Note: the PDK is modified. The flow below ran on IHP SG13G2 with a modified .lib file, in which the cells' delays, pin capacitances and power were randomly rescaled. The results are therefore not those of the original IHP SG13G2. The other PDK files (.lef, .gds, wire RC) are unchanged.

$ cat src/rtl/xform_seq_if.sv
// Port bundle for the xgen transform sequencer: the start/snapshot inputs, the bank
// mux drive and return, the transform stream, and the status outputs.
interface xform_seq_if #(
  parameter int WIDTH     = 32,
  parameter int NUM_LINKS = 7,
  parameter int LINK_W    = 3
);
  logic                       start_in;
  logic [NUM_LINKS*WIDTH-1:0] sinq_bus_in;
  logic [NUM_LINKS*WIDTH-1:0] cosq_bus_in;
  logic [LINK_W-1:0]          xgen_sel_out;
  logic [WIDTH-1:0]           xgen_sinq_out;
  logic [WIDTH-1:0]           xgen_cosq_out;
  logic [15*WIDTH-1:0]        xgen_res_in;
  logic                       xform_valid_out;
  logic                       xform_ready_in;
  logic [LINK_W-1:0]          xform_link_out;
  logic [15*WIDTH-1:0]        xform_data_out;
  logic                       busy_out;
  logic                       done_out;

  modport master (
    input  start_in, sinq_bus_in, cosq_bus_in, xgen_res_in, xform_ready_in,
    output xgen_sel_out, xgen_sinq_out, xgen_cosq_out,
           xform_valid_out, xform_link_out, xform_data_out, busy_out, done_out
  );

  modport slave (
    output start_in, sinq_bus_in, cosq_bus_in, xgen_res_in, xform_ready_in,
    input  xgen_sel_out, xgen_sinq_out, xgen_cosq_out,
           xform_valid_out, xform_link_out, xform_data_out, busy_out, done_out
  );
endinterface

$ cat src/rtl/xform_seq_ctrl.sv
// Steps the xgen bank through links 1..NUM_LINKS from a start-time snapshot of
// sin/cos and streams each registered 15-entry transform over valid/ready.
module xform_seq_ctrl #(
  parameter int WIDTH        = 32,
  parameter int DECIMAL_BITS = 16,
  parameter int NUM_LINKS    = 7,
  parameter int LINK_W       = 3
) (
  input  logic         clk,
  input  logic         rst_n,
  xform_seq_if.master  bus
);
  localparam logic [1:0] S_IDLE  = 2'd0;
  localparam logic [1:0] S_ISSUE = 2'd1;
  localparam logic [1:0] S_DRAIN = 2'd2;
  localparam logic [1:0] S_DONE  = 2'd3;
  localparam logic [LINK_W-1:0] LAST = LINK_W'(NUM_LINKS);

  // Fraction bits only matter to the bank; here they just have to fit the word.
  if (DECIMAL_BITS >= WIDTH || NUM_LINKS < 1 || NUM_LINKS > (2**LINK_W) - 1) begin : g_bad_param
    $error("xform_seq_ctrl: illegal DECIMAL_BITS/NUM_LINKS/LINK_W combination");
  end

  logic [1:0]                           state;
  logic [LINK_W-1:0]                    cnt;
  logic [LINK_W-1:0]                    idx;
  logic [NUM_LINKS-1:0][WIDTH-1:0]      sin_snap, cos_snap;
  logic                                 busy_r, done_r, valid_r;
  logic [LINK_W-1:0]                    link_r;
  logic [15*WIDTH-1:0]                  data_r;
  logic                                 issue, load;

  assign issue = (state == S_ISSUE);
  assign load  = issue && (!valid_r || bus.xform_ready_in);
  assign idx   = cnt - LINK_W'(1);

  // Bank inputs only move when cnt moves, so a stalled link keeps a stable result.
  assign bus.xgen_sel_out  = issue ? cnt : '0;
  assign bus.xgen_sinq_out = issue ? sin_snap[idx] : '0;
  assign bus.xgen_cosq_out = issue ? cos_snap[idx] : '0;

  assign bus.xform_valid_out = valid_r;
  assign bus.xform_link_out  = link_r;
  assign bus.xform_data_out  = data_r;
  assign bus.done_out        = done_r;
  // Busy rises in the accepting cycle so back-to-back passes only drop it for DONE.
  assign bus.busy_out        = busy_r | (state == S_IDLE && bus.start_in);

  always_ff @(posedge clk or negedge rst_n) begin
    if (!rst_n) begin
      state    <= S_IDLE;
      cnt      <= '0;
      sin_snap <= '0;
      cos_snap <= '0;
      busy_r   <= 1'b0;
      done_r   <= 1'b0;
      valid_r  <= 1'b0;
      link_r   <= '0;
      data_r   <= '0;
    end else begin
      done_r <= 1'b0;
      case (state)
        S_IDLE: begin
          if (bus.start_in) begin
            sin_snap <= bus.sinq_bus_in;
            cos_snap <= bus.cosq_bus_in;
            cnt      <= LINK_W'(1);
            busy_r   <= 1'b1;
            state    <= S_ISSUE;
          end
        end
        S_ISSUE: begin
          if (load) begin
            data_r  <= bus.xgen_res_in;
            link_r  <= cnt;
            valid_r <= 1'b1;
            if (cnt == LAST) state <= S_DRAIN;
            else             cnt   <= cnt + LINK_W'(1);
          end
        end
        S_DRAIN: begin
          if (valid_r && bus.xform_ready_in) begin
            valid_r <= 1'b0;
            busy_r  <= 1'b0;
            done_r  <= 1'b1;
            state   <= S_DONE;
          end
        end
        S_DONE: begin
          cnt   <= '0;
          state <= S_IDLE;
        end
        default: state <= S_IDLE;
      endcase
    end
  end
endmodule

$ cat src/flat_wrapper.sv
// flat-port wrapper written by rule: the top's interface ports become plain ports
module xform_seq_ctrl_flat 
#(
  parameter int WIDTH        = 32,
  parameter int DECIMAL_BITS = 16,
  parameter int NUM_LINKS    = 7,
  parameter int LINK_W       = 3
)
  (clk, rst_n, bus_start_in, bus_sinq_bus_in, bus_cosq_bus_in, bus_xgen_res_in, bus_xform_ready_in, bus_xgen_sel_out, bus_xgen_sinq_out, bus_xgen_cosq_out, bus_xform_valid_out, bus_xform_link_out, bus_xform_data_out, bus_busy_out, bus_done_out);
  xform_seq_if #(.WIDTH(WIDTH), .NUM_LINKS(NUM_LINKS), .LINK_W(LINK_W)) bus_i ();
  input  logic clk;
  input  logic rst_n;
  input wire logic [$bits(bus_i.start_in)-1:0] bus_start_in;
  input wire logic [$bits(bus_i.sinq_bus_in)-1:0] bus_sinq_bus_in;
  input wire logic [$bits(bus_i.cosq_bus_in)-1:0] bus_cosq_bus_in;
  input wire logic [$bits(bus_i.xgen_res_in)-1:0] bus_xgen_res_in;
  input wire logic [$bits(bus_i.xform_ready_in)-1:0] bus_xform_ready_in;
  output wire logic [$bits(bus_i.xgen_sel_out)-1:0] bus_xgen_sel_out;
  output wire logic [$bits(bus_i.xgen_sinq_out)-1:0] bus_xgen_sinq_out;
  output wire logic [$bits(bus_i.xgen_cosq_out)-1:0] bus_xgen_cosq_out;
  output wire logic [$bits(bus_i.xform_valid_out)-1:0] bus_xform_valid_out;
  output wire logic [$bits(bus_i.xform_link_out)-1:0] bus_xform_link_out;
  output wire logic [$bits(bus_i.xform_data_out)-1:0] bus_xform_data_out;
  output wire logic [$bits(bus_i.busy_out)-1:0] bus_busy_out;
  output wire logic [$bits(bus_i.done_out)-1:0] bus_done_out;
  assign bus_i.start_in = bus_start_in;
  assign bus_i.sinq_bus_in = bus_sinq_bus_in;
  assign bus_i.cosq_bus_in = bus_cosq_bus_in;
  assign bus_i.xgen_res_in = bus_xgen_res_in;
  assign bus_i.xform_ready_in = bus_xform_ready_in;
  assign bus_xgen_sel_out = bus_i.xgen_sel_out;
  assign bus_xgen_sinq_out = bus_i.xgen_sinq_out;
  assign bus_xgen_cosq_out = bus_i.xgen_cosq_out;
  assign bus_xform_valid_out = bus_i.xform_valid_out;
  assign bus_xform_link_out = bus_i.xform_link_out;
  assign bus_xform_data_out = bus_i.xform_data_out;
  assign bus_busy_out = bus_i.busy_out;
  assign bus_done_out = bus_i.done_out;
  xform_seq_ctrl #(.WIDTH(WIDTH), .DECIMAL_BITS(DECIMAL_BITS), .NUM_LINKS(NUM_LINKS), .LINK_W(LINK_W)) u_core (.clk(clk), .rst_n(rst_n), .bus(bus_i));
endmodule
$ cat config.mk
export PLATFORM = ihp-sg13g2
export DESIGN_NAME = xform_seq_ctrl_flat
export DESIGN_NICKNAME = d
export VERILOG_FILES = /design/src/rtl/xform_seq_if.sv /design/src/rtl/xform_seq_ctrl.sv /design/src/flat_wrapper.sv
export SDC_FILE = /design/constraint.sdc
export NUM_CORES = 1
export LEC_CHECK = 0
export BUFFER_PORTS_ARGS = -buffer_cell sg13g2_buf_2
export CAP_MARGIN = 20
export CORE_MARGIN = 17
export CORE_UTILIZATION = 31
export CTS_CLUSTER_SIZE = 4
export DETAILED_ROUTE_END_ITERATION = 12
export LIB_FILES = /design/modified/sg13g2_stdcell_typ_1p20V_25C.lib
export PLACE_DENSITY = 0.58
export SLEW_MARGIN = 40
export SYNTH_ARGS = -nofsm -noshare
export SYNTH_HDL_FRONTEND = slang
export SYNTH_SLANG_ARGS = --single-unit
export TNS_END_PERCENT = 30
$ cat constraint.sdc
create_clock -name clk -period 3.7 [get_ports clk]
set_clock_uncertainty 0.2 [all_clocks]
set_input_delay 0.185 -clock clk [delete_from_list [all_inputs] [get_ports clk]]
set_output_delay 0.185 -clock clk [all_outputs]
set_load 0.03 [all_outputs]
$ cat ihp-sg13g2_excerpts/config.mk
# From ihp-sg13g2/config.mk (excerpt)
# A value set with ?= is a default, which the design's own settings replace.
export DONT_USE_CELLS += \
sg13g2_lgcp_1 \
sg13g2_sighold \
sg13g2_slgcp_1 \
sg13g2_dfrbp_2
export CORE_MARGIN ?= 17.5
export PLACE_DENSITY ?= 0.65
export MIN_ROUTING_LAYER    ?= Metal2
export MAX_ROUTING_LAYER    ?= Metal5
$ cat ihp-sg13g2_excerpts/tech.lef
# From ihp-sg13g2/lef/sg13g2_tech.lef (excerpt)
LAYER Metal2
  TYPE ROUTING ;
  DIRECTION VERTICAL ;
  PITCH 0.48 ;
  WIDTH 0.20 ;
END Metal2
LAYER Metal3
  TYPE ROUTING ;
  DIRECTION HORIZONTAL ;
  PITCH 0.42 ;
  WIDTH 0.20 ;
END Metal3
LAYER Metal4
  TYPE ROUTING ;
  DIRECTION VERTICAL ;
  PITCH 0.48 ;
  WIDTH 0.20 ;
END Metal4
LAYER Metal5
  TYPE ROUTING ;
  DIRECTION HORIZONTAL ;
  PITCH 0.42 ;
  WIDTH 0.20 ;
END Metal5
# From ihp-sg13g2/lef/sg13g2_stdcell.lef (excerpt)
SITE CoreSite
  CLASS CORE ;
  SIZE 0.48 BY 3.78 ;
END CoreSite
$ cat ihp-sg13g2_excerpts/setRC.tcl
# From ihp-sg13g2/setRC.tcl (excerpt)
# kohm/um and pF/um, for estimates until the routed wires are extracted.
set_layer_rc -layer Metal2 -resistance 2.53519E-03 -capacitance 1.69121E-04
set_layer_rc -layer Metal3 -resistance 1.54329E-03 -capacitance 1.82832E-04
set_layer_rc -layer Metal4 -resistance 6.31424E-04 -capacitance 1.66454E-04
set_layer_rc -layer Metal5 -resistance 6.84051E-04 -capacitance 8.57431E-05
set_wire_rc -signal -resistance 2.07259E-03 -capacitance 1.73072E-04
set_wire_rc -clock -resistance 2.48603E-03 -capacitance 1.44812E-04
$ cat ihp-sg13g2_excerpts/modified/cells.lib
/* modified .lib (not the original values) */
/* Excerpt of the modified library that the flow read. It holds, for a selection of cell families,
   the type with the most instances after synthesis of the first run. It also covers part of the
   worst setup path after synthesis of the first run. Some of that path's arcs have their delay
   table, with only the index points near the path's slews and loads. Where several tables fit an
   arc's edges, the slowest sets its delay; tables that set no delay on this path are left out.
   Further tables are examples, with their first few index points only. Other cells, attributes and
   tables are omitted. */
/* /design/modified/sg13g2_stdcell_typ_1p20V_25C.lib (modified) */
library (sg13g2_stdcell_typ_1p20V_25C) {
  delay_model : table_lookup;
  capacitive_load_unit (1,pf);
  leakage_power_unit : "1pW";
  time_unit : "1ns";
  voltage_unit : "1V";
  input_threshold_pct_fall : 50;
  input_threshold_pct_rise : 50;
  nom_voltage : 1.2;
  output_threshold_pct_fall : 50;
  output_threshold_pct_rise : 50;
  slew_lower_threshold_pct_fall : 20;
  slew_lower_threshold_pct_rise : 20;
  slew_upper_threshold_pct_fall : 80;
  slew_upper_threshold_pct_rise : 80;
  power_lut_template (POWER_7x7ds1) {
    variable_1 : input_transition_time;
    variable_2 : total_output_net_capacitance;
  }
  lu_table_template (TIMING_DELAY_7x7ds1) {
    variable_1 : input_net_transition;
    variable_2 : total_output_net_capacitance;
  }
  power_lut_template (passive_POWER_7x1ds1) {
    variable_1 : input_transition_time;
  }
  cell (sg13g2_a221oi_1) {
    area : 14.5152;
    pin (Y) {
      direction : "output";
      function : "!((A1*A2)+(B1*B2)+C1)";
      timing () {
        related_pin : "B2";
        timing_sense : negative_unate;
        timing_type : combinational;
        when : "(A1 * !A2 * B1 * !C1)";
        cell_rise (TIMING_DELAY_7x7ds1) {
          index_1 ("0.0186, 0.0966, 0.174, 0.3294");
          index_2 ("0.0234, 0.039, 0.0648");
          values ( \
            "0.558558, 0.808358, 1.22084", \
            "0.614414, 0.86482, 1.27839", \
            "0.663101, 0.913811, 1.32682", \
            "0.7571, 1.01241, 1.42699" \
          );
        }
      }
    }
    pin (A1) {
      direction : "input";
      capacitance : 0.00347086;
    }
    pin (A2) {
      direction : "input";
      capacitance : 0.00351289;
    }
    pin (B1) {
      direction : "input";
      capacitance : 0.0034217;
    }
    pin (B2) {
      direction : "input";
      capacitance : 0.00353409;
    }
    pin (C1) {
      direction : "input";
      capacitance : 0.0033414;
    }
  }
  cell (sg13g2_a22oi_1) {
    area : 10.8486;
    cell_leakage_power : 330.499;
    pin (Y) {
      direction : "output";
      function : "!((A1*A2)+(B1*B2))";
    }
    pin (A1) {
      direction : "input";
      capacitance : 0.00363122;
    }
    pin (A2) {
      direction : "input";
      capacitance : 0.00362196;
    }
    pin (B1) {
      direction : "input";
      capacitance : 0.00355431;
    }
    pin (B2) {
      direction : "input";
      capacitance : 0.00352801;
    }
  }
  cell (sg13g2_and2_1) {
    area : 9.072;
    cell_leakage_power : 348.153;
    pin (X) {
      direction : "output";
      function : "(A*B)";
      timing () {
        related_pin : "A";
        timing_sense : positive_unate;
        timing_type : combinational;
        cell_rise (TIMING_DELAY_7x7ds1) {
          index_1 ("0.0186, 0.0966");
          index_2 ("0.001, 0.0234, 0.039");
          values ( \
            "0.0722643, 0.147239, 0.194876", \
            "0.107351, 0.183387, 0.23094" \
          );
        }
      }
    }
    pin (A) {
      direction : "input";
      capacitance : 0.0022883;
    }
    pin (B) {
      direction : "input";
      capacitance : 0.00228251;
    }
  }
  cell (sg13g2_buf_16) {
    area : 45.36;
    pin (X) {
      direction : "output";
      function : "A";
      timing () {
        related_pin : "A";
        timing_sense : positive_unate;
        timing_type : combinational;
        cell_rise (TIMING_DELAY_7x7ds1) {
          index_1 ("0.0186, 0.0966");
          index_2 ("0.001, 0.3744, 0.624");
          values ( \
            "0.0615666, 0.142936, 0.191403", \
            "0.102971, 0.185654, 0.234018" \
          );
        }
      }
    }
    pin (A) {
      direction : "input";
      capacitance : 0.0150039;
    }
  }
  cell (sg13g2_buf_8) {
    area : 23.5872;
    cell_leakage_power : 1496.21;
    pin (X) {
      direction : "output";
      function : "A";
      timing () {
        related_pin : "A";
        timing_sense : positive_unate;
        timing_type : combinational;
        cell_rise (TIMING_DELAY_7x7ds1) {
          index_1 ("0.0186, 0.0966");
          index_2 ("0.001, 0.1872");
          values ( \
            "0.0614574, 0.141582", \
            "0.103046, 0.184465" \
          );
        }
      }
      internal_power () {
        related_pin : "A";
        rise_power (POWER_7x7ds1) {
          index_1 ("0.0186, 0.0966, 0.174");
          index_2 ("0.001, 0.1872");
          values ( \
            "0.0332154, 0.0370142", \
            "0.0325611, 0.0351897", \
            "0.03297, 0.0346396" \
          );
        }
      }
    }
    pin (A) {
      direction : "input";
      capacitance : 0.00753789;
    }
  }
  cell (sg13g2_dfrbpq_1) {
    area : 48.9888;
    cell_leakage_power : 1123.14;
    pin (Q) {
      direction : "output";
      function : "IQ";
      timing () {
        related_pin : "CLK";
        timing_sense : non_unate;
        timing_type : rising_edge;
        cell_fall (TIMING_DELAY_7x7ds1) {
          index_1 ("0.0186, 0.0966");
          index_2 ("0.001, 0.0234, 0.039");
          values ( \
            "0.251485, 0.340862, 0.397282", \
            "0.312787, 0.40237, 0.459013" \
          );
        }
      }
    }
    pin (CLK) {
      direction : "input";
      capacitance : 0.00315744;
      internal_power () {
        rise_power (passive_POWER_7x1ds1) {
          index_1 ("0.0186, 0.0966, 0.174");
          values ( \
            "0.00994212, 0.00959445, 0.00961821" \
          );
        }
      }
    }
    pin (D) {
      direction : "input";
      capacitance : 0.00161837;
    }
    pin (RESET_B) {
      direction : "input";
      capacitance : 0.00579879;
    }
    ff (IQ,IQN) {
      clear : "RESET_B'";
      clocked_on : "CLK";
      next_state : "D";
    }
  }
  cell (sg13g2_inv_1) {
    area : 5.4432;
    cell_leakage_power : 134.827;
    pin (Y) {
      direction : "output";
      function : "!(A)";
      timing () {
        related_pin : "A";
        timing_sense : negative_unate;
        timing_type : combinational;
        cell_rise (TIMING_DELAY_7x7ds1) {
          index_1 ("0.0186, 0.0966");
          index_2 ("0.001, 0.0234, 0.039");
          values ( \
            "0.0353713, 0.146023, 0.220396", \
            "0.0685134, 0.219092, 0.296428" \
          );
        }
      }
    }
    pin (A) {
      direction : "input";
      capacitance : 0.00263805;
    }
  }
  cell (sg13g2_mux2_1) {
    area : 18.144;
    cell_leakage_power : 596.14;
    pin (X) {
      direction : "output";
      function : "(!S*A0)+(S*A1)";
      timing () {
        related_pin : "A0";
        timing_sense : positive_unate;
        timing_type : combinational;
        cell_rise (TIMING_DELAY_7x7ds1) {
          index_1 ("0.0186, 0.0966, 0.174");
          index_2 ("0.001, 0.0234, 0.039");
          values ( \
            "0.0886492, 0.167891, 0.2177", \
            "0.128499, 0.208114, 0.258031", \
            "0.155616, 0.236233, 0.286311" \
          );
        }
      }
      internal_power () {
        related_pin : "S";
        rise_power (POWER_7x7ds1) {
          index_1 ("0.0186, 0.0966");
          index_2 ("0.001, 0.0234");
          values ( \
            "0.00835063, 0.00870078", \
            "0.0082666, 0.00859899" \
          );
        }
      }
    }
    pin (A0) {
      direction : "input";
      capacitance : 0.00261372;
    }
    pin (A1) {
      direction : "input";
      capacitance : 0.00271153;
    }
    pin (S) {
      direction : "input";
      capacitance : 0.00474729;
    }
  }
  cell (sg13g2_nand2b_1) {
    area : 9.072;
    cell_leakage_power : 192.927;
    pin (Y) {
      direction : "output";
      function : "!(!A_N*B)";
      timing () {
        related_pin : "A_N";
        timing_sense : positive_unate;
        timing_type : combinational;
        cell_rise (TIMING_DELAY_7x7ds1) {
          index_1 ("0.0186, 0.0966, 0.174");
          index_2 ("0.001, 0.0234");
          values ( \
            "0.0890737, 0.201033", \
            "0.146104, 0.259039", \
            "0.182072, 0.29604" \
          );
        }
      }
    }
    pin (A_N) {
      direction : "input";
      capacitance : 0.00230945;
    }
    pin (B) {
      direction : "input";
      capacitance : 0.00311613;
    }
  }
  cell (sg13g2_nor2_1) {
    area : 7.2576;
    cell_leakage_power : 171.652;
    pin (Y) {
      direction : "output";
      function : "!(A+B)";
    }
    pin (A) {
      direction : "input";
      capacitance : 0.00352719;
    }
    pin (B) {
      direction : "input";
      capacitance : 0.00338611;
    }
  }
  cell (sg13g2_nor2_2) {
    area : 10.8864;
    pin (Y) {
      direction : "output";
      function : "!(A+B)";
      timing () {
        related_pin : "A";
        timing_sense : negative_unate;
        timing_type : combinational;
        cell_rise (TIMING_DELAY_7x7ds1) {
          index_1 ("0.0186, 0.0966");
          index_2 ("0.001, 0.0234");
          values ( \
            "0.0500311, 0.134878", \
            "0.0796647, 0.17386" \
          );
        }
      }
    }
    pin (A) {
      direction : "input";
      capacitance : 0.00673185;
    }
    pin (B) {
      direction : "input";
      capacitance : 0.00650101;
    }
  }
  cell (sg13g2_o21ai_1) {
    area : 9.072;
    cell_leakage_power : 227.952;
    pin (Y) {
      direction : "output";
      function : "!((A1+A2)*B1)";
      timing () {
        related_pin : "A1";
        timing_sense : negative_unate;
        timing_type : combinational;
        cell_rise (TIMING_DELAY_7x7ds1) {
          index_1 ("0.0186, 0.0966, 0.174");
          index_2 ("0.001, 0.0234");
          values ( \
            "0.0782046, 0.261644", \
            "0.111558, 0.299557", \
            "0.133244, 0.332005" \
          );
        }
      }
    }
    pin (A1) {
      direction : "input";
      capacitance : 0.00384357;
    }
    pin (A2) {
      direction : "input";
      capacitance : 0.00380828;
    }
    pin (B1) {
      direction : "input";
      capacitance : 0.00365898;
    }
  }
  cell (sg13g2_or2_1) {
    area : 9.072;
    cell_leakage_power : 162.002;
    pin (X) {
      direction : "output";
      function : "(A+B)";
      timing () {
        related_pin : "B";
        timing_sense : positive_unate;
        timing_type : combinational;
        cell_rise (TIMING_DELAY_7x7ds1) {
          index_1 ("0.0186, 0.0966, 0.174");
          index_2 ("0.001, 0.0234");
          values ( \
            "0.0537564, 0.12135", \
            "0.0889555, 0.157268", \
            "0.111027, 0.180207" \
          );
        }
      }
    }
    pin (A) {
      direction : "input";
      capacitance : 0.00330813;
    }
    pin (B) {
      direction : "input";
      capacitance : 0.00307814;
    }
  }
}
The following results are with the modified .lib, not the original.
Word level (Yosys, flattened, before mapping)

Cells that the tools add are included.

ROM bits: 0
Bits in writable memories: 0
Register bits after elaboration: 939
Word-level logic and storage cells: 72
Memories: 0
Input port bits: 932
Bits in latches: 0

Eq/ne operators: 9
Div/mod/pow operators: 0
Muxes and demuxes: 23
Order comparisons: 1
Reductions and logical operators: 15
Add/subtract/negate cells: 2
Bitwise operators: 1
$mul: 0
Shifts and indexed selects: 0

Operators by type and width:

| operator              | count |
|---|---|
| $bmux W32 S3          | 2 |
| $mux W32              | 4 |
| $mux W3               | 4 |
| $pmux W3 S3           | 1 |
| $mux W2               | 4 |
| $ne A2 B2 Y1 const B  | 4 |
| $pmux W2 S4           | 1 |
| $reduce_and A4 Y1     | 2 |
| $reduce_and A3 Y1     | 2 |
| $mux W1               | 5 |
| $eq A2 B2 Y1 const B  | 2 |
| $lt A3 B4 Y1 const B  | 1 |
| $pmux W1 S2           | 2 |
| $reduce_and A2 Y1     | 2 |
| $reduce_bool A2 Y1    | 2 |
| $add A3 B1 Y3 const B | 1 |
| $eq A3 B3 Y1 const B  | 1 |
| $logic_and A1 B1 Y1   | 3 |
| $reduce_bool A3 Y1    | 1 |
| $sub A3 B1 Y3 const B | 1 |
| $eq A2 B1 Y1 const B  | 1 |
| $logic_not A2 Y1      | 1 |
| $ne A2 B1 Y1 const B  | 1 |
| $logic_not A1 Y1      | 1 |
| 2 further kinds       | 2 |

Logic depth before layout (Yosys ltp)

Gate-level depths: netlist of the first run.

Depth after elaboration: 5
Mapped depth: 8
Mapped depth without buffers: 4

Worst setup path after synthesis of the first run

No wires, ideal clock.

Path kind: flip-flop to output port
Start: reg u_core.cnt[0]
End: out bus_xgen_sinq_out[10]
Cell stages (with the launch flop): 9
Arrival time: 1664 ps
Path slack: 1651 ps
Path through: dfrbpq_1 -> buf_8 -> nor2_2 -> or2_1 -> buf_8 -> buf_16 -> buf_16 -> a22oi_1 -> a221oi_1

Word-level cells in the longest chain between the ends: 4

Ends and longest elaborated chain:

| item                           | line                 | RTL |
|---|---|---|
| start: declaration             | xform_seq_ctrl.sv:25 | `logic [LINK_W-1:0] cnt;` |
| start signal: assignment       | xform_seq_ctrl.sv:78 | `else cnt <= cnt + LINK_W'(1);` |
| $sub A3 B1 Y3                  | xform_seq_ctrl.sv:35 | `assign idx = cnt - LINK_W'(1);` |
| $bmux W32 S3                   | xform_seq_ctrl.sv:39 | `assign bus.xgen_sinq_out = issue ? sin_snap[idx] : '0;` |
| $mux W32 (implied by the code) | xform_seq_ctrl.sv:39 |  |
| $mux W32                       | xform_seq_ctrl.sv:39 |  |
| end: declaration               | flat_wrapper.sv:19   | `output wire logic [$bits(bus_i.xgen_sinq_out)-1:0] bus_xgen_sinq_out;` |

No other way between the ends. The select of a mux whose other input is x is not followed.

Worst setup path after layout of the first run

Start: reg u_core.cnt[0]
End: out bus_xgen_sinq_out[28]

The elaborated chain is that of the path after synthesis.

Use of the excerpt's cells after synthesis of the first run

Instances and area:

| cell             | count | total area (um2) |
|---|---|---|
| mux2_1           | 956   | 17345.7 |
| dfrbpq_1         | 939   | 46000.5 |
| o21ai_1          | 159   | 1442.4 |
| a22oi_1          | 114   | 1236.7 |
| buf_8            | 95    | 2240.8 |
| nand2b_1         | 54    | 489.9 |
| nor2_1           | 47    | 341.1 |
| inv_1            | 45    | 244.9 |
| a221oi_1         | 42    | 609.6 |
| buf_16           | 3     | 136.1 |
| and2_1           | 3     | 27.2 |
| or2_1            | 2     | 18.1 |
| nor2_2           | 1     | 10.9 |
| other types (17) | 212   | 2456.7 |
| all cells        | 2672  | 72600.7 |

Worst setup path after synthesis of the first run, arc by arc

No wires, ideal clock.

Path kind: flip-flop to output port
Launch clock arrival: 0.0000 ns

Arc by arc:

| cell     | arc      | edges        | input slew (ns) | output load (pF) | cell delay (ns) |
|---|---|---|---|---|---|
| dfrbpq_1 | CLK to Q | rise to fall | 0.0000          | 0.0074           | 0.2624 |
| buf_8    | A to X   | fall to fall | 0.0536          | 0.0330           | 0.1002 |
| nor2_2   | A to Y   | fall to rise | 0.0318          | 0.0159           | 0.1127 |
| or2_1    | B to X   | rise to rise | 0.1072          | 0.0077           | 0.1123 |
| buf_8    | A to X   | rise to rise | 0.0452          | 0.0306           | 0.0884 |
| buf_16   | A to X   | rise to rise | 0.0328          | 0.0484           | 0.0794 |
| buf_16   | A to X   | rise to rise | 0.0292          | 0.0368           | 0.0750 |
| a22oi_1  | A2 to Y  | rise to fall | 0.0260          | 0.0035           | 0.1124 |
| a221oi_1 | B2 to Y  | fall to rise | 0.0984          | 0.0300           | 0.7215 |

Arrival time: 1.6644 ns
Data required time: 3.3150 ns
Path slack: 1.6506 ns

The following results are with the modified .lib, not the original.
==> results of run 1 <==
stage by stage:
step	setup slack (ns)	std cells	utilization (%)	power, mW	cell area, sq um
2_1_floorplan	1.651	2672	-	28.68	72610
3_3_place_gp	0.8116	4422	37.13	34.24	86150
3_5_place_dp	0.7712	4422	37.13	34.23	86150
4_1_cts	0.1486	5692	50.28	51.30	116700
5_1_grt	-0.04125	6132	53.34	54.17	123800
6_report	0.2200	6134	53.35	52.78	123800
state kept, by name (all words and copies together), names as in the netlist:
| name | cells |
|---|---|
| u_core.bus.xform_data_out | 480 |
| u_core.state | 2 |
| u_core.busy_r | 1 |
| u_core.bus.xform_link_out | 3 |
| u_core.bus.done_out | 1 |
| u_core.cos_snap | 224 |
| u_core.sin_snap | 224 |
| u_core.cnt | 3 |
| u_core.bus.xform_valid_out | 1 |
cell usage after synthesis:
master	n	area [sq um]
buf_16	3	136.1
a21o_1	13	165.1
a21oi_1	5	45.36
mux2_1	956	17350
or2_1	2	18.14
nor2b_2	1	12.70
and2_1	3	27.22
buf_2	54	489.9
nand3_1	2	18.14
nor2b_1	24	217.7
nand2_1	45	326.6
a221oi_1	42	609.6
buf_4	36	522.5
mux4_1	13	495.3
buf_8	95	2241
inv_1	45	244.9
inv_2	1	7.258
or4_1	1	14.52
a22oi_1	114	1237
nor2_1	47	341.1
nand2b_1	54	489.9
nor4_1	1	10.89
nor2_2	1	10.89
or3_1	1	12.70
nor3_1	1	9.072
buf_1	12	87.09
dfrbpq_1	939	46000
o21ai_1	159	1442
and2_2	1	10.89
nand2_2	1	10.89
repair_timing:
| action | CTS | global route |
|---|---|---|
| resized for setup | 0 | 1 |
| hold buffers | 932 | 432 |
| setup endpoints to repair | 0 | 2 |
| endpoints found under the hold margin | 932 | 432 |
critical path, cell delays in order, from the launching register on:
cell and delay [ns]:
dfrbpq_1 0.36, nor2_2 0.26, or2_1 0.37, buf_1 0.32, a22oi_1 0.27, a221oi_1 0.73
buf_2 0.32
final timing paths:
kind | to | cells past startpoint
max | bus_xgen_sinq_out[28] | 6
min | u_core.bus.xform_data_out[319] | 3
max reg2reg | u_core.state[0] | 10
min reg2reg | u_core.bus.xform_data_out[294] | 1
max in group asynchronous | u_core.bus.xform_data_out[306] | 5
min in group asynchronous | u_core.bus.xform_data_out[288] | 2
where the power goes:
group / internal, mW / switching [mW]
combinational: 6.57 / 9.37
clock: 11.9 / 4.81
sequential: 18.0 / 2.11
total: 36.5 / 16.3
per-layer routing:
metal / track usage [%] / vias to the layer above
Metal1: - / 17390
Metal2: 31.32 / 20070
Metal3: 20.80 / 2465
Metal4: 1.308 / 95
Metal5: 0 / -
kinds of logic after synthesis:
group	after synthesis	share of synthesized area (%)
muxes	969	24.57
and+or+nand+nor	185	2.109
DFF	939	63.36
AOI/OAI and AO/OA	333	4.820
buffers and inverters	246	5.136
cell type report:
cell class / instances / area share, %
Timing Repair Buffer: 3314 / 31.75
Inverter: 46 / 0.2037
Sequential cell: 939 / 37.16
Clock buffer: 338 / 12.36
Multi-Input combinational cell: 1487 / 18.48
Antenna cell: 10 / 0.04397
==> reports/metrics.cfg, run 1 <==
[power_and_ir_drop]
powerDensity_nw_per_um2 = 426.4
ir_drop_v = 0.009279
power.leakage_nw = 16970

[global_route]
grt_pass1_wl_mm = 375.6
antenna_found_initial = 39
grt_max_degree = 17
grt_use_total_pct = 13.09
overflow = 0
grt_pass1_vias = 37210

[yosys]
synth-warning-count = 1
ys_seq_area_share_pct = 63.36
syn_inst = 2672
synth_seq_cells = 939
syn_avg_cell_area_sq_um = 27.17
synthesis.nets = 3604
synth_cell_type_count = 30
synth_area_sq_um = 72610

[sta]
drv_fanout = 1
timing.final.crit_share_pct = 94.06
tightest_slew_ns = 0.7810
drv_slew = 0
slew_headroom_pct = 68.85
period_needed_ns = 3.480
finalHoldViolations = 0
tns_ns = 0
setup_viol = 0
fmax_mhz = 287.4
holdWs_ns = 0.1631

[cells_and_area]
layout_common_cells = 1521 x buf_2, 1364 x dlygate4sd3_1, 956 x mux2_1
final_common_cell = buf_2
nets = 7036
nFillCells = 11020
multi_input_area_sq_um = 22880
area_growth_syn_to_layout_pct = 70.49
layout-drive-gt1-share_pct = 30.55
regArea_sq_um = 46000

[placed_design]
port_buffers = 1484
post-dp-hpwl_mm = 219.7
place_congestion = 0.6663

[drt]
postRouteAntennaNets = 0
wl_metal3_mm = 132.9
drc = 0
metal2Wirelength_mm = 158.5
vias_per_cell = 6.523
wire_per_inst_um = 52.37
drt_iter0_drc = 3690
maxUsedRoutingLayer = Metal5
firstDrtPassIters = 5
routed_wl_mm = 321.2
wl_metal4_mm = 28.99
num_vias = 40010

[clocking]
cts_tree = done
cts_root_buffer = buf_16
clock_latency_ns = 0.47
clock-sinks = 939
cts_made_buffers = 316
cts_setup_buffers = 0
htree_levels = 6
clkTransAtPathRegs_ns = 0.02
ctsLongestPathBuffers = 4

[floorplan]
rows = 127
io_pins = 1485
die_w_um = 518.0
start_util_pct = 31.29
die_h_um = 518.0
die_area_sq_um = 268300
n_tap_cell = 0
core_region_area_sq_um = 232000

[job]
drv_cap = 0

[setup_path]
cp_max_fo = 8
arrival_ns = 3.10
cp-startpoint = u_core.cnt[0]
path_class = reg -> out
worstSetupEndpointType = primary output
timing.rr.start = u_core.cnt[1]
cp.required_ns = 3.31
r2r_slack_ns = 0.70
cp-start-kind = flop

[hold_path]
hp-start = bus_xgen_res_in[319]
hold_class = in -> reg

[status]
violations = fanout limit
outcome = complete, but fails checks

Note: power is estimated with default switching activity, not from simulation.
==> inputs of run 2 (changes only) <==
Settings changed: CORE_AREA set to 17 17 488 491, CORE_MARGIN 17 to not set, CORE_UTILIZATION 31 to not set, DIE_AREA set to 0 0 505 508, PLACE_DENSITY 0.58 to 0.6, RECOVER_POWER set to 100.
The following results are with the modified .lib, not the original.
==> reports/metrics.cfg, run 2 (synthesis results as in run 1) <==
[status]
outcome = complete, but fails checks
violations = fanout limit

[sta]
drv_fanout = 1
tns_ns = 0
fmax_mhz = 291.4
postLayoutSetupSlackWorst_ns = 0.2682
slew_headroom_pct = 67.93
drv_slew = 0
finalHoldViolations = 0
tightest_slew_ns = 0.8041
period_needed_ns = 3.432
timing.final.crit_share_pct = 92.75
setup_viol = 0

[floorplan]
die_area_sq_um = 256500
io_pins = 1485
n_tap_cell = 0
die_w_um = 505
die_h_um = 508
start_util_pct = 32.93
rows = 124
core_region_area_sq_um = 220500

[global_route]
grt_max_degree = 17
overflow = 0
antenna_found_initial = 31
grt_pass1_vias = 37500
grt_use_total_pct = 13.81
grt_pass1_wl_mm = 379.2

[placed_design]
dp_slack_ns = 0.5766
port_buffers = 1484
post-dp-hpwl_mm = 217.1
place_congestion = 0.7246
placedCellCount = 4436
dpl_cell_area_sq_um = 86480

[drt]
postRouteAntennaNets = 0
firstDrtPassIters = 5
num_vias = 36280
wl_metal3_mm = 123.4
drc = 0
vias_per_cell = 6.338
wl_metal4_mm = 20.10
wire_per_inst_um = 49.67
routed_wl_mm = 284.3
metal2Wirelength_mm = 140.2
drt_iter0_drc = 2792

[power_and_ir_drop]
ir_drop_v = 0.01021
powerDensity_nw_per_um2 = 441.4
power.leakage_nw = 15990

[clocking]
cts_made_buffers = 316
cts_root_buffer = buf_16
ctsLongestPathBuffers = 4
htree_levels = 6
clkTransAtPathRegs_ns = 0.02
clock_latency_ns = 0.46
clock-sinks = 939
cts_tree = done

[cells_and_area]
area_growth_syn_to_layout_pct = 59.60
layout-drive-gt1-share_pct = 23.59
nets = 6622
stdcell_area_sq_um = 115900
final_util_pct = 52.56
final_common_cell = buf_2
layout.cells.non_filler = 5724
layout_common_cells = 1002 x buf_2, 962 x buf_1, 956 x mux2_1
nFillCells = 10950
largest_reg_flops = 480

[setup_path]
cp.required_ns = 3.31
cp_max_fo = 8
cp-start-kind = flop
arrival_ns = 3.05
cp_slowest_cell = nand3_1
path_class = reg -> out
cp_cell_sequence = nor2b_2 -> nand3_1 -> buf_1 -> a21o_1 -> o21ai_1 -> buf_2
slowest_delay_ns = 0.82
worstSetupEndpointType = primary output

[hold_path]
hold_class = in -> reg

[job]
drv_cap = 0

-- run 2: cell types whose count changed in the layout (fill, tap and decap cells not counted), sizes merged --
cell	previous run	this run
antennanp	10	14
buf	2288	2304
dlygate4sd3	1364	934
-- run 2: what timing repair did --
item | in CTS | in global routing
setup endpoints to repair | 2 | 3
hold endpoints to repair | 939 | 1
gates resized for setup | 0 | 4
hold buffers | 933 | 1
setup buffers | 2 | 0
pin swaps | 3 | 1
-- run 2: stage by stage --
step | hold slack, ns | power [mW]
after floorplan | 0.1407 | 28.68
after global placement | 0.2285 | 34.13
after detailed placement | 0.2251 | 34.13
after CTS | 0.002436 | 51.19
after global routing | 0.008412 | 52.69
final | 0.1635 | 51.15
-- run 2: power breakdown --
group | internal, mW | total [mW] | switching (mW)
Combinational | 5.91 | 14.7 | 8.80
Sequential | 18.0 | 19.9 | 1.94
Clock | 11.9 | 16.5 | 4.59
-- run 2: cell type report --
| class | instances | area, sq um | share of cell area (%) |
|---|---|---|---|
| diodes | 14 | 76.20 | 0.06576 |
| clock buffers | 338 | 15300 | 13.20 |
| inverters | 46 | 250.4 | 0.2161 |
| multi-input cells | 1487 | 22880 | 19.74 |
| flip-flops and latches | 939 | 46000 | 39.70 |
| repair buffers | 2900 | 31370 | 27.07 |
-- run 2: worst paths after layout --
kind                                                start                        endpoint  slack (ns)  depth (start not counted)
setup / recovery                          u_core.state[0]           bus_xgen_cosq_out[28]        0.27                          6
setup reg to reg                          u_core.state[0]  u_core.bus.xform_data_out[159]        0.36                          7
min in group asynchronous                           rst_n  u_core.bus.xform_data_out[175]        0.52                          3
hold / removal                       bus_xgen_res_in[127]  u_core.bus.xform_data_out[127]        0.16                          3
max in group asynchronous                           rst_n             u_core.sin_snap[55]        1.38                          7
hold reg to reg            u_core.bus.xform_data_out[323]  u_core.bus.xform_data_out[323]        0.26                          1
-- run 2: routing by layer --
layer | track usage (%) | vias up | share of wire (%)
Metal1 | - | 16560 | -
Metal2 | 32.54 | 18080 | 49
Metal3 | 21.67 | 1577 | 43
Metal4 | 2.325 | 66 | 7.1
Metal5 | 0 | - | 0.21
-- run 2: worst max-delay path: cells and delay by family, from the launching register on --
family,cells,cell delay (ns)
compound gates,2,0.44
simple gates,2,1.18
buf+inv,2,0.55
flops,1,0.42
==> inputs of run 3 (changes only) <==
Settings changed: CORE_AREA 17 17 488 491 to 17 17 493 496, DIE_AREA 0 0 505 508 to 0 0 510 513, PLACE_DENSITY 0.6 to 0.59.
The following results are with the modified .lib, not the original.
==> reports/metrics.cfg, run 3 (synthesis results as in run 1) <==
[status]
outcome = complete, but fails checks
violations = fanout limit

[global_route]
antenna_found_initial = 7
grt_use_total_pct = 13.60
grt_pass1_vias = 37750
grt_pass1_wl_mm = 381.7
overflow = 0
grt_max_degree = 17

[placed_design]
place_congestion = 0.6832
post-dp-hpwl_mm = 222.3
port_buffers = 1484
dpl_cell_area_sq_um = 86450

[floorplan]
start_util_pct = 32.05
rows = 126
core_region_area_sq_um = 226600
die_w_um = 510
io_pins = 1485
die_area_sq_um = 261600
die_h_um = 513
n_tap_cell = 0

[cells_and_area]
stdcell_area_sq_um = 127700
final_common_cell = dlygate4sd3_1
nFillCells = 10510
layout_common_cells = 1667 x dlygate4sd3_1, 1008 x buf_1, 956 x mux2_1
largest_reg_flops = 480
nets = 7354
layout-drive-gt1-share_pct = 20.13
area_growth_syn_to_layout_pct = 75.87

[drt]
drt_iter0_drc = 4397
vias_per_cell = 6.689
firstDrtPassIters = 5
drc = 0
num_vias = 43110
wire_per_inst_um = 53.07
postRouteAntennaNets = 0
routed_wl_mm = 342.1

[setup_path]
r2r_end = u_core.bus.xform_data_out[273]
timing.rr.start = u_core.state[1]
cp_max_fo = 8
cp.required_ns = 3.31
worstSetupEndpointType = primary output
r2r_slack_ns = 0.58
path_class = reg -> out
r2r.worst_path.cells = 9
arrival_ns = 3.05
cp-start-kind = flop

[sta]
finalHoldViolations = 0
tns_ns = 0
slew_headroom_pct = 68.20
holdWs_ns = 0.1789
drv_slew = 0
fmax_mhz = 291.3
period_needed_ns = 3.433
tightest_slew_ns = 0.7973
setup_viol = 0
timing.final.crit_share_pct = 92.78
drv_fanout = 1

[clocking]
cts_tree = done
clock_latency_ns = 0.46
cts_made_buffers = 316
ctsLongestPathBuffers = 4
htree_levels = 6
clkTransAtPathRegs_ns = 0.02
clock-sinks = 939
cts_root_buffer = buf_16

[power_and_ir_drop]
powerDensity_nw_per_um2 = 413.3
power.leakage_nw = 15920
ir_drop_v = 0.006726
total_power_mw = 52.78

[hold_path]
whs_endpoint = u_core.cos_snap[178]
hold_class = in -> reg
whs_path_depth = 3
hp-start = bus_cosq_bus_in[178]

[job]
drv_cap = 0

==> run 3: cell count changes in the layout (fill, tap and decap cells not counted), sizes merged <==
cell / change
antennanp: -11
dlygate4sd3: +733
buf: -1
==> run 3: worst max path at each step <==
stage | start | end | slack [ns] | cells after the start
2_1_floorplan | u_core.cnt[0] | bus_xgen_sinq_out[10] | 1.65 | 8
3_3_place_gp | u_core.state[0] | bus_xgen_sinq_out[20] | 0.78 | 6
3_5_place_dp | u_core.state[0] | bus_xgen_sinq_out[20] | 0.75 | 6
4_1_cts | u_core.state[0] | bus_xgen_sinq_out[20] | 0.15 | 6
5_1_grt | u_core.cnt[1] | bus_xgen_cosq_out[13] | -0.1 | 10
6_report | u_core.cnt[1] | bus_xgen_sinq_out[26] | 0.27 | 6
==> run 3: layout make-up <==
class                   instances  area [sq um]  share of cell area, %
flip-flops and latches        939         46000                  36.03
diodes                          3         16.33                0.01279
clock buffers                 338         15300                  11.98
inverters                      46         250.4                 0.1961
multi-input cells            1487         22870                  17.91
repair buffers               3632         43250                  33.87
==> run 3: power by group <==
group          switching [mW]  internal [mW]
sequential               2.16           18.0
clock                    4.90           11.9
combinational            9.64           6.17
total                    16.7           36.1
==> run 3: metrics by stage <==
stage,cells,util [%],setup slack (ns)
2_1_floorplan,2672,-,1.651
3_3_place_gp,4434,38.16,0.7829
3_5_place_dp,4434,38.16,0.7452
4_1_cts,5704,51.63,0.1494
5_1_grt,6445,56.36,-0.09775
6_report,6445,56.36,0.2671
==> run 3: worst max-delay path, cell delays in order (launching register included) <==
cell and delay [ns]:
dfrbpq_1 0.36, nor2_2 0.29, or2_1 0.32, buf_1 0.31
a22oi_1 0.25, a221oi_1 0.72, buf_1 0.32
==> run 3: layer usage <==
metal	up-vias	routed length (um)	GRT usage [%]
Metal1	18020	-	-
Metal2	21650	159900	31.67
Metal3	3278	141800	22.34
Metal4	166	39180	1.268
Metal5	-	1155	0
==> run 3: what timing repair did <==
action | 4_1_cts | 5_1_grt
hold buffers | 932 | 735
hold endpoints to repair | 932 | 735
resized for setup | 0 | 2
endpoints found under the setup margin | 0 | 1
setup buffers | 0 | 3
